[src/rtl/regfile_write_arbiter.sv]
// Two-requester arbiter for the register file's single write port.
// Round-robin on ties; every grant yields one registered write/ack cycle.
module regfile_write_arbiter #(
  parameter int unsigned ADDR_W = 5,
  parameter int unsigned DATA_W = 32
) (
  input  logic              clk_i,
  input  logic              reset_i,
  input  logic              req0_i,
  input  logic [ADDR_W-1:0] addr0_i,
  input  logic [DATA_W-1:0] data0_i,
  output logic              ack0_o,
  input  logic              req1_i,
  input  logic [ADDR_W-1:0] addr1_i,
  input  logic [DATA_W-1:0] data1_i,
  output logic              ack1_o,
  output logic              wr_en_o,
  output logic [ADDR_W-1:0] wr_addr_o,
  output logic [DATA_W-1:0] wr_data_o,
  output logic              busy_o
);

  typedef enum logic {
    IDLE  = 1'b0,
    WRITE = 1'b1
  } state_e;

  state_e              state_q;
  logic                last_q;
  logic                ack0_q;
  logic                ack1_q;
  logic                wr_en_q;
  logic                busy_q;
  logic [ADDR_W-1:0]   wr_addr_q;
  logic [DATA_W-1:0]   wr_data_q;

  logic                grant0_d;
  logic                grant1_d;
  logic [ADDR_W-1:0]   addr_d;
  logic [DATA_W-1:0]   data_d;

  // last_q holds the previous winner; a tie goes to the other requester.
  always_comb begin
    grant0_d = req0_i & (~req1_i | last_q);
    grant1_d = req1_i & (~req0_i | ~last_q);
    addr_d   = grant1_d ? addr1_i : addr0_i;
    data_d   = grant1_d ? data1_i : data0_i;
  end

  always_ff @(posedge clk_i) begin
    if (reset_i) begin
      state_q   <= IDLE;
      last_q    <= 1'b1;
      ack0_q    <= 1'b0;
      ack1_q    <= 1'b0;
      wr_en_q   <= 1'b0;
      busy_q    <= 1'b0;
      wr_addr_q <= '0;
      wr_data_q <= '0;
    end else begin
      case (state_q)
        IDLE: begin
          if (grant0_d || grant1_d) begin
            state_q   <= WRITE;
            last_q    <= grant1_d;
            ack0_q    <= grant0_d;
            ack1_q    <= grant1_d;
            // Register 0 is hard-wired zero: acknowledge but suppress the write.
            wr_en_q   <= (addr_d != ADDR_W'(0));
            busy_q    <= 1'b1;
            wr_addr_q <= addr_d;
            wr_data_q <= data_d;
          end
        end
        WRITE: begin
          state_q <= IDLE;
          ack0_q  <= 1'b0;
          ack1_q  <= 1'b0;
          wr_en_q <= 1'b0;
          busy_q  <= 1'b0;
        end
        default: begin
          state_q <= IDLE;
          ack0_q  <= 1'b0;
          ack1_q  <= 1'b0;
          wr_en_q <= 1'b0;
          busy_q  <= 1'b0;
        end
      endcase
    end
  end

  assign ack0_o    = ack0_q;
  assign ack1_o    = ack1_q;
  assign wr_en_o   = wr_en_q;
  assign busy_o    = busy_q;
  assign wr_addr_o = wr_addr_q;
  assign wr_data_o = wr_data_q;

endmodule
[config.mk]
export PLATFORM = asap7
export DESIGN_NAME = regfile_write_arbiter
export DESIGN_NICKNAME = d
export VERILOG_FILES = /design/src/rtl/regfile_write_arbiter.sv
export SDC_FILE = /design/constraint.sdc
export NUM_CORES = 1
export LEC_CHECK = 0
export ABC_AREA = 1
export BUFFER_PORTS_ARGS = -buffer_cell BUFx4_ASAP7_75t_R
export CORE_UTILIZATION = 42
export CORNER = BC
export DETAILED_ROUTE_END_ITERATION = 16
export HOLD_SLACK_MARGIN = 10.0
export MAX_ROUTING_LAYER = M5
export PLACE_DENSITY = 0.73
export SLEW_MARGIN = 10
export SYNTH_ARGS = -nofsm -noshare
export SYNTH_HDL_FRONTEND = slang
export SYNTH_SLANG_ARGS = --single-unit
[constraint.sdc]
# times in ps, capacitances in fF
create_clock -name clk_i -period 355 [get_ports clk_i]
set_input_delay 35.5 -clock clk_i [delete_from_list [all_inputs] [get_ports clk_i]]
set_output_delay 35.5 -clock clk_i [all_outputs]
set_load 5 [all_outputs]
Word level (Yosys, flattened, before mapping)
Cells that the tools add are included.
{"block": "op_classes", "addsub": 0, "n_mul": 0, "div_mod_pow": 0, "magnitude_cmp": 0, "n_eq_ne": 1, "n_shift": 0, "n_mux": 12, "n_bitwise": 8, "n_reduce_logical": 3}
{"cell": "2-to-1 mux 32 bit", "count": 1}
{"cell": "one-hot mux 1 bit (2 select lines)", "count": 5}
{"cell": "2-to-1 mux 1 bit", "count": 5}
{"cell": "2-to-1 mux 5 bit", "count": 1}
{"cell": "nonzero test 5 bit", "count": 1}
{"cell": "inverter 1 bit", "count": 4}
{"cell": "bitwise AND 1 bit", "count": 2}
{"cell": "!= test 2 bit, second input constant", "count": 1}
{"cell": "OR 1 bit", "count": 2}
{"cell": "AND reduction 2 bit", "count": 1}
{"cell": "logical OR 1 bit", "count": 1}
{"block": "totals", "reg_bits": 43, "latchBits": 0, "ramBits": 0, "rom_bits": 0, "in_bits": 78, "out_inout_bits": 41, "wordCells": 32, "memories": 0}

Longest topological paths before layout
Gate-level depths: netlist of run 1.
{"block": "logic_depth", "word_depth": 7, "ltp_mapped": 8, "depth_no_buf": 7}

Least setup slack after synthesis of run 1
Ideal clock, no wire load.
{"block": "synth_path", "path_type": "reg-to-reg", "from": "register state_q", "to": "register wr_data_q[10], in the netlist wr_data_o[10]", "setup_time_ps": 15.0, "arrival_time_ps": 137.2, "required_time_ps": 340.0, "slack_ps": 202.7, "stages_incl_launch_ff": 7, "synth_period_minus_slack_ps": 152.3, "cell_sequence": "DFFHQNx1 INVx1 NOR2x1 AND2x2 BUFx2 AO21x1 OA21x2"}
{"block": "synth_between", "elab_chain_cells": 2}
{"item": "start, declared", "line": "28", "text": "state_e state_q;"}
{"item": "start signal, assigned", "line": "52", "text": "state_q <= IDLE;"}
{"item": "start signal, assigned", "line": "64", "text": "state_q <= WRITE;"}
{"item": "start signal, assigned", "line": "76", "text": "state_q <= IDLE;"}
{"item": "inverter 1 bit"}
{"item": "AND reduction 2 bit (no line)"}
{"item": "end signal, assigned", "line": "72", "text": "wr_data_q <= data_d;"}
{"item": "end, declared", "line": "35", "text": "logic [DATA_W-1:0] wr_data_q;"}
No other way between the ends.
A chain may end at the register's enable or synchronous reset.

Final worst setup path of run 1
{"block": "layout_path", "from": "register last_q", "to": "register wr_data_q[11], in the netlist wr_data_o[11]"}
{"block": "layout_between", "elab_chain_cells": 5, "word_cells_on_any_way": 8}
{"item": "start, declared", "line": "29", "text": "logic last_q;"}
{"item": "start signal, assigned", "line": "65", "text": "last_q <= grant1_d;"}
{"item": "inverter 1 bit", "line": "45", "text": "grant1_d = req1_i & (~req0_i | ~last_q);"}
{"item": "OR 1 bit", "line": "45"}
{"item": "bitwise AND 1 bit", "line": "45"}
{"item": "logical OR 1 bit", "line": "63", "text": "if (grant0_d || grant1_d) begin"}
{"item": "AND reduction 2 bit (no line)"}
Parallel ways exist; a longest one is shown, timed or not.

==> metrics, run 1 <==
Critical Path Start Type flip-flop; FF+latch area 12.54 um2; # setup viols final 0; fmax 5.173 GHz; PortBufs about 120; Antenna diodes 0; post_cts resized 0; Iteration-0 DRC Markers 38; Total GRT Usage 10.35%; htree depth 2; num ports between 100 and 150; Final min period 193.3 ps; Synth area leaders DFFHQNx1 38%, OA21x2 15%, AO21x1 15%; Rows 32; hold slack 15.92 ps; DRC 0; final-report hold violation count 0; routed via count 2701; outcome completed; Max Cap Viol 0; M2 Use GR 17.82%; Setup Skew 3.972 ps; Clock Tree Buf Depth 2; CTS tree built; peak supply drop around 2.5 mV; sequential fraction of the synthesis area 37.55%; Net Count, Synth 366; vias in the first global route between 2000 and 3000; initial cell density of the core 43.64%; Slew HR a little over two fifths; routed vias/inst 5.846; TritonRoute pass-1 iters 3; Die X 10.92 um; Tcrit/Tclk final 54.45%; Worst EP arrival between 200 and 250 ps; clock buffer count from CTS 5; DR WL/cell 1.649 um; first-pass GRT wire length 1230 um; die area 119.2 um2; Setup crit end kind flip-flop; Post-DRT Antenna Nets 0; min-delay worst type primary input to flip-flop; fraction of layout cells with a size suffix above 1 54.27%; Worst Tran Pin Value 185.5 ps; M3 Resource Use GR 14.39%; Syn Area/Cell 0.1159 um2; max-slew violations 0; clock slew at the register clock pins of the worst setup and hold paths 29 ps; multi-input gate area in the final layout 16.20 um2; critical path data required time between 300 and 400 ps; R2R cell count 4; Worst Hold Path Cells 3; Leak 28.80 nW; Clk Latency, worst-skew pair 40 ps; Area growth syn-to-layout 38.73%; power per cell area ~11000 mW/mm2; post-synthesis register bit count 43; final wirelength 762 um; YS warnings 1; DP HPWL 564 um; core area 76.52 um2; mapped cell area 33.39 um2; Root Driver BUFx2; Die Height 10.92 um; Yosys top cell area share 37.55%; critical path type flip-flop to flip-flop; nets@finish 475; fillcell total about 430; reg-to-reg setup timing slack 162 ps; M4 Use GR a little under 3%; layer with the highest usage M2; cells after synthesis 288; Yosys cell types 20; pin count of the biggest net entering global routing 39; critical path peak fanout 23; RSZ-0062 raised after global routing no; GR Overflow Total 0; GPL Wtd Cong ~0.53; top cell type by total area after synthesis DFFHQNx1; Sink Count 43; Fin Setup TNS 0 ps
==> worst paths after layout <==
path	start	endpoint
setup / recovery	last_q	wr_data_o[11]
hold / removal	addr1_i[3]	wr_addr_o[3]
setup reg to reg	last_q	wr_data_o[11]
hold reg to reg	wr_addr_o[0]	wr_addr_o[0]
==> per-stage QoR <==
| stage | cell area, um2 | utilization (%) | power (mW) | setup WS, ps | std cells |
|---|---|---|---|---|---|
| 2_1_floorplan | 33.39 | - | 0.3653 | 202.7 | 288 |
| 3_3_place_gp | 45.24 | 59.13 | 0.4284 | 139.8 | 452 |
| 3_5_place_dp | 45.50 | 59.47 | 0.4302 | 141.1 | 453 |
| 4_1_cts | 46.32 | 60.54 | 0.5303 | 164.3 | 462 |
| 5_1_grt | 46.32 | 60.54 | 0.5426 | 153.8 | 462 |
| 6_report | 46.32 | 60.54 | 0.5274 | 161.7 | 462 |
==> synth_stat cells, drive strengths merged <==
library cell  number
BUF               19
OAI21              3
AND2              34
AOI21              7
DFFHQN            43
INV               55
NAND2             17
AO21              56
OR4                1
AO32               1
OA21              49
NOR2               2
NAND3              1
==> logic make-up (layout without fill, tap and decap cells) <==
| group | Yosys count | after routing | synth area share (%) |
|---|---|---|---|
| and+or+nand+nor | 55 | 55 | 15.02 |
| buffers and inverters | 74 | 184 | 13.93 |
| DFF | 43 | 43 | 37.55 |
| AOI/OAI and AO/OA | 116 | 116 | 33.49 |
==> what timing repair did <==
item / 4_1_cts / 5_1_grt
hold endpoints to repair: 1 / 0
hold buffers: 1 / 0
setup buffers: 0 / 0
==> cell usage in the layout (no fill, tap or decap), drive strengths merged <==
| cell type | count |
|---|---|
| DFFHQN | 43 |
| AO21 | 56 |
| BUF | 129 |
| INV | 55 |
| OAI21 | 3 |
| AO32 | 1 |
| NAND3 | 1 |
| AND2 | 34 |
| OA21 | 49 |
| NOR2 | 2 |
| NAND2 | 17 |
| OR4 | 1 |
| AOI21 | 7 |
==> final cells by class <==
| class | instances | area share (%) |
|---|---|---|
| multi-input cells | 171 | 34.97 |
| inverters | 55 | 5.414 |
| repair buffers | 121 | 26.91 |
| flip-flops and latches | 43 | 27.07 |
| well taps | 64 | 4.029 |
| clock buffers | 8 | 1.605 |
==> power by group <==
part / internal [mW] / switching (mW)
Clock: 0.0453 / 0.0594
Combinational: 0.112 / 0.0956
Sequential: 0.208 / 0.00679
==> per-layer routing <==
layer / up-vias / share of wire [%] / routed length [um]
M4: 65 / 7.9 / 60
M7: - / 0 / 0
M5: 0 / 7.5 / 57
M2: 1347 / 42 / 320
M1: 1128 / - / -
M3: 161 / 43 / 324
M6: 0 / 0 / 0
==> sequential cells by signal, summed over array words and instances, names as in the netlist <==
register	count
busy_o	1
state_q	1
wr_addr_o	5
wr_data_o	32
last_q	1
ack0_o	1
ack1_o	1
wr_en_o	1
==> worst max-delay path: stages, from the launching register on <==
cell and delay, ps:
DFFHQNx1 44, OAI21x1 61, BUFx3 38, AND2x2 18
OA21x2 14
Note: power is estimated with default switching activity, not from simulation.
==> inputs of run 2 (changes only) <==
--- a/config.mk
+++ b/config.mk
@@ -12,7 +12,7 @@
 export DETAILED_ROUTE_END_ITERATION = 16
 export HOLD_SLACK_MARGIN = 10.0
 export MAX_ROUTING_LAYER = M5
-export PLACE_DENSITY = 0.73
+export PLACE_DENSITY = 0.75
 export SLEW_MARGIN = 10
 export SYNTH_ARGS = -nofsm -noshare
 export SYNTH_HDL_FRONTEND = slang
==> constraint.sdc (replaced) <==
# times in ps, capacitances in fF
create_clock -name clk_i -period 170 [get_ports clk_i]
set_input_delay 17 -clock clk_i [delete_from_list [all_inputs] [get_ports clk_i]]
set_output_delay 17 -clock clk_i [all_outputs]
set_load 5 [all_outputs]
==> metrics, run 2 (synthesis results as in run 1) <==
Area growth syn-to-layout 56.33%; critical path peak fanout 10 (-57%); multi-input gate area in the final layout 16.26 um2 (+0.36%); fillcell total 426 (+0.24%); Placed Area 46.20 um2 (+1.5%); DP HPWL 594 um (+5.3%); RSZ-0062 raised after global routing yes; nets@finish 557 (+17%); final wirelength 835 um (+9.6%); Hold Path End wr_addr_o[1]; critical path data required time 201 ps (-187 ps); Total GRT Usage 11.54% (+1.2 points); Critical R2R Capture wr_data_o[2]; Setup crit end kind flip-flop; clock buffer count from CTS 5 (unchanged); min-delay worst type primary input to flip-flop; Antenna diodes 0 (unchanged); die area 119.2 um2 (unchanged); slowest CP cell DFFHQNx1; Sink Count 43 (unchanged); FF+latch area 12.54 um2 (unchanged); Setup Skew 2.825 ps (-1.146 ps); Critical Path Start Type flip-flop; max reg flops 32 (unchanged); first-pass GRT wire length 1387 um (+13%); Slew HR 75.54% (+34 points); peak supply drop 6.011 mV (+140%); Root Driver BUFx2; power per cell area 21230 mW/mm2 (+86%); critical path type flip-flop to flip-flop; worst r2r src last_q; Clk Latency, worst-skew pair 38 ps (about the same); dpl cells 461 (+1.8%); Post-Layout Cell Count 542 (+17%); core area 76.52 um2 (unchanged); max-slew violations 0 (unchanged); R2R cell count 6 (+2); most common cell after layout, fill and taps aside BUFx4; post-route cell area 52.20 um2 (+13%); clock slew at the register clock pins of the worst setup and hold paths 27 ps (-2 ps); Rows 32 (unchanged); GR Overflow Total 0 (unchanged); initial cell density of the core 43.64% (unchanged); Max Cap Viol 0 (unchanged); GPL Wtd Cong 0.5666 (+6.1%); Leak 32.57 nW (+13%); Die X 10.92 um (unchanged); hold slack 11.29 ps (-4.623 ps); TritonRoute pass-1 iters 4 (+1); Clock Tree Buf Depth 2 (unchanged); Iteration-0 DRC Markers 24 (-37%); worst min-delay path startpoint addr0_i[1]; most frequent cells in the layout 118 x BUFx4, 81 x BUFx2, 56 x AO21x1, 52 x INVx1, 49 x OA21x2; CTS tree built; outcome completed; Post-DRT Antenna Nets 0 (unchanged); htree depth 2 (unchanged); Worst EP arrival 197 ps (-30 ps); Tcrit/Tclk final 97.27% (+43 points); # setup viols final 0 (unchanged); Final min period 165.4 ps (-27.95 ps); worst path cell trace INVx1 -> AOI21x1 -> BUFx3 -> AO21x1 -> OA21x2 -> BUFx2; Fin Setup TNS 0 ps (unchanged); vias in the first global route 3154 (+17%); Die Height 10.92 um (unchanged); fmax 6.048 GHz (+17%); Worst Hold Path Cells 5 (+2); PortBufs 118 (unchanged); fraction of layout cells with a size suffix above 1 61.92% (+7.7 points); DR WL/cell 1.541 um (-6.6%); setup bufs post-CTS 0 (unchanged); Max stage delay on crit path 44 ps (-17 ps); reg-to-reg setup timing slack 5 ps (-157 ps); DRC 0 (unchanged); num ports 119 (unchanged); routed vias/inst 5.594 (-4.3%); pin count of the biggest net entering global routing 39 (unchanged); final-report hold violation count 0 (unchanged); Worst Tran Pin Value 78.26 ps (-107.3 ps); routed via count 3032 (+12%)
run 2: changes by cell type in the layout (fill, tap and decap cells not counted), sizes merged:
| cell | change |
|---|---|
| BUF | +80 |
run 2: per-layer routing:
metal,up-vias,routed length (um),GRT usage (%)
M1,1290,-,-
M2,1492,332,20.07
M3,186,376,16.59
M4,64,63,2.441
M5,0,62,4.375
M6,0,0,-
M7,-,0,-
run 2: power by group:
part | switching, mW | internal (mW) | leakage [nW]
registers | 0.0137 | 0.435 | 6.85
logic | 0.217 | 0.280 | 25.5
clock network | 0.115 | 0.0476 | 0.261
total | 0.345 | 0.763 | 32.6
run 2: worst max path at each step:
stage	to	cells past startpoint	from
3_3_place_gp	last_q	6	last_q
3_5_place_dp	wr_en_o	8	req0_i
2_1_floorplan	wr_data_o[10]	6	state_q
5_1_grt	wr_data_o[2]	6	last_q
6_report	wr_data_o[2]	6	last_q
4_1_cts	wr_data_o[10]	6	last_q
run 2: critical path, delay by kind of cell (launching register included):
kind	cells	cell delay [ps]
AO/OA/AOI/OAI	3	59
buffers and inverters	3	53
flip-flops	1	44
run 2: layout make-up:
| class | instances | share of cell area (%) |
|---|---|---|
| clock buffers | 6 | 0.8380 |
| repair buffers | 203 | 35.61 |
| well taps | 64 | 3.575 |
| inverters | 55 | 4.804 |
| multi-input cells | 171 | 31.15 |
| flip-flops and latches | 43 | 24.02 |
run 2: repair_timing:
item	4_1_cts	5_1_grt
hold buffers	73	2
resized for setup	0	2
setup endpoints to repair	0	15
endpoints found under the hold margin	41	2
run 2: per-stage QoR:
step                power, mW  setup WS [ps]  utilization, %
floorplan              0.7627          17.73               -
global placement       0.9023          12.71           60.38
detailed placement     0.9044          10.52           60.38
CTS                     1.112          5.644           67.91
global route            1.142        -0.6640           68.22
finish                  1.108          4.649           68.22
==> inputs of run 3 (changes only) <==
--- a/config.mk
+++ b/config.mk
@@ -7,12 +7,10 @@
 export LEC_CHECK = 0
 export ABC_AREA = 1
 export BUFFER_PORTS_ARGS = -buffer_cell BUFx4_ASAP7_75t_R
-export CORE_UTILIZATION = 42
+export CORE_UTILIZATION = 27
 export CORNER = BC
 export DETAILED_ROUTE_END_ITERATION = 16
 export HOLD_SLACK_MARGIN = 10.0
-export MAX_ROUTING_LAYER = M5
-export PLACE_DENSITY = 0.75
 export SLEW_MARGIN = 10
 export SYNTH_ARGS = -nofsm -noshare
 export SYNTH_HDL_FRONTEND = slang
==> metrics, run 3 (synthesis results as in run 1) <==
first-pass GRT wire length 1445 um (+4.2%); PortBufs 118 (unchanged); max-slew violations 0 (unchanged); dpl cells 475 (+3.0%); Die Height 13.12 um (+20%); power per cell area 23430 mW/mm2 (+10%); Critical Path Start Type flip-flop; Setup crit end kind flip-flop; Max stage delay on crit path 44 ps (about the same); Clock Tree Buf Depth 2 (unchanged); # setup viols final 0 (unchanged); Clk Latency, worst-skew pair 43 ps (+4 ps); Total GRT Usage 6.352% (-5.2 points); Fin Setup TNS 0 ps (unchanged); nets@finish 563 (+1.1%); Leak 33.59 nW (+3.1%); outcome completed; crit path launch last_q; Die X 13.12 um (+20%); DR WL/cell 1.565 um (+1.6%); initial cell density of the core 27.93% (-16 points); Worst EP arrival 198 ps (about the same); most frequent cells in the layout 123 x BUFx4, 80 x BUFx2, 56 x AO21x1, 52 x INVx1, 49 x OA21x2; Post-DRT Antenna Nets 0 (unchanged); critical path peak fanout 22 (+12); most common cell after layout, fill and taps aside BUFx4; routed vias/inst 5.445 (-2.7%); htree depth 2 (unchanged); Antenna diodes 0 (unchanged); RSZ-0062 raised after global routing no; GR Overflow Total 0 (unchanged); worst r2r src last_q; Worst Tran Pin Value 55.71 ps (-22.55 ps); max reg flops 32 (unchanged); Root Driver BUFx4; Area growth syn-to-layout 61.31%; pin count of the biggest net entering global routing 39 (unchanged); Final min period 161.4 ps (-3.995 ps); DRC 0 (unchanged); Power Total 1.262 mW (+14%); fmax 6.197 GHz (+2.5%); die area 172.1 um2 (+44%); Slew HR 82.59% (+7.0 points); fillcell total 638 (+50%); core area 119.6 um2 (+56%); Max Cap Viol 0 (unchanged); fraction of layout cells with a size suffix above 1 62.55% (+0.63 points); peak supply drop 10.57 mV (+76%); DP HPWL 636.4 um (+7.1%); min-delay worst type primary input to flip-flop; final-report hold violation count 0 (unchanged); slowest CP cell DFFHQNx1; Tcrit/Tclk final 94.92% (-2.3 points); Post-Layout Cell Count 566 (+4.4%); clock buffer count from CTS 5 (unchanged); worst min-delay path startpoint req1_i; Iteration-0 DRC Markers 43 (+79%); routed via count 3082 (+1.6%); critical path data required time 206 ps (+5 ps); CTS tree built; worst path cell trace INVx1 -> AOI21x1 -> BUFx6f -> AO21x1 -> OA21x2 -> BUFx2; vias in the first global route 3198 (+1.4%); GPL Wtd Cong 0.4957 (-13%); critical path type flip-flop to flip-flop; num ports 119 (unchanged); clock slew at the register clock pins of the worst setup and hold paths 19 ps (-8 ps); TritonRoute pass-1 iters 2 (-2); final wirelength 886 um (+6.1%); Rows 40 (+25%); Sink Count 43 (unchanged); Setup Skew 2.335 ps (-0.4904 ps)
## run 3: worst paths after layout
path,cells after the start,slack (ps),end
max,6,9,wr_data_o[1]
min,4,13,ack0_o
max reg2reg,6,9,wr_data_o[1]
min reg2reg,2,46,wr_addr_o[0]
## run 3: report_power, final
| group | internal (mW) | switching [mW] |
|---|---|---|
| logic | 0.279 | 0.217 |
| clock network | 0.189 | 0.128 |
| registers | 0.435 | 0.0136 |
| total | 0.903 | 0.359 |
## run 3: cell type report
type	count	area, um2	area share [%]
well taps	80	2.333	4.331
multi-input cells	171	16.26	30.18
clock buffers	8	1.210	2.247
inverters	55	2.508	4.656
repair buffers	209	19.01	35.30
flip-flops and latches	43	12.54	23.28
## run 3: worst max-delay path, delay by kind of cell (launching register included)
kind / cells / cell delay [ps]
flip-flops: 1 / 44
AO/OA/AOI/OAI: 3 / 54
buffers and inverters: 3 / 49
## run 3: timing repair
item | 4_1_cts | 5_1_grt
setup buffers | 0 | 3
hold buffers | 79 | 1
hold endpoints to repair | 41 | 2
resized for setup | 0 | 1
setup endpoints to repair | 0 | 8
## run 3: metal layers
metal  routed length [um]  vias up  GRT usage (%)
M4                     63       79          2.305
M7                      0        -              0
M5                     59        0          2.936
M1                      -     1304              -
M3                    409      176          12.40
M6                      0        0              0
M2                    354     1523          13.45
## run 3: through the flow
| stage | cell area [um2] | worst slack, ps | hold slack [ps] | utilization (%) |
|---|---|---|---|---|
| after global placement | 46.50 | 12.43 | 36.31 | 38.89 |
| after global routing | 53.86 | 1.749 | 12.50 | 45.05 |
| after CTS | 53.46 | 3.602 | 10.25 | 44.72 |
| after detailed placement | 46.50 | 8.388 | 36.14 | 38.89 |
| final | 53.86 | 8.644 | 13.30 | 45.05 |
| after floorplan | 33.39 | 17.73 | 23.34 | - |
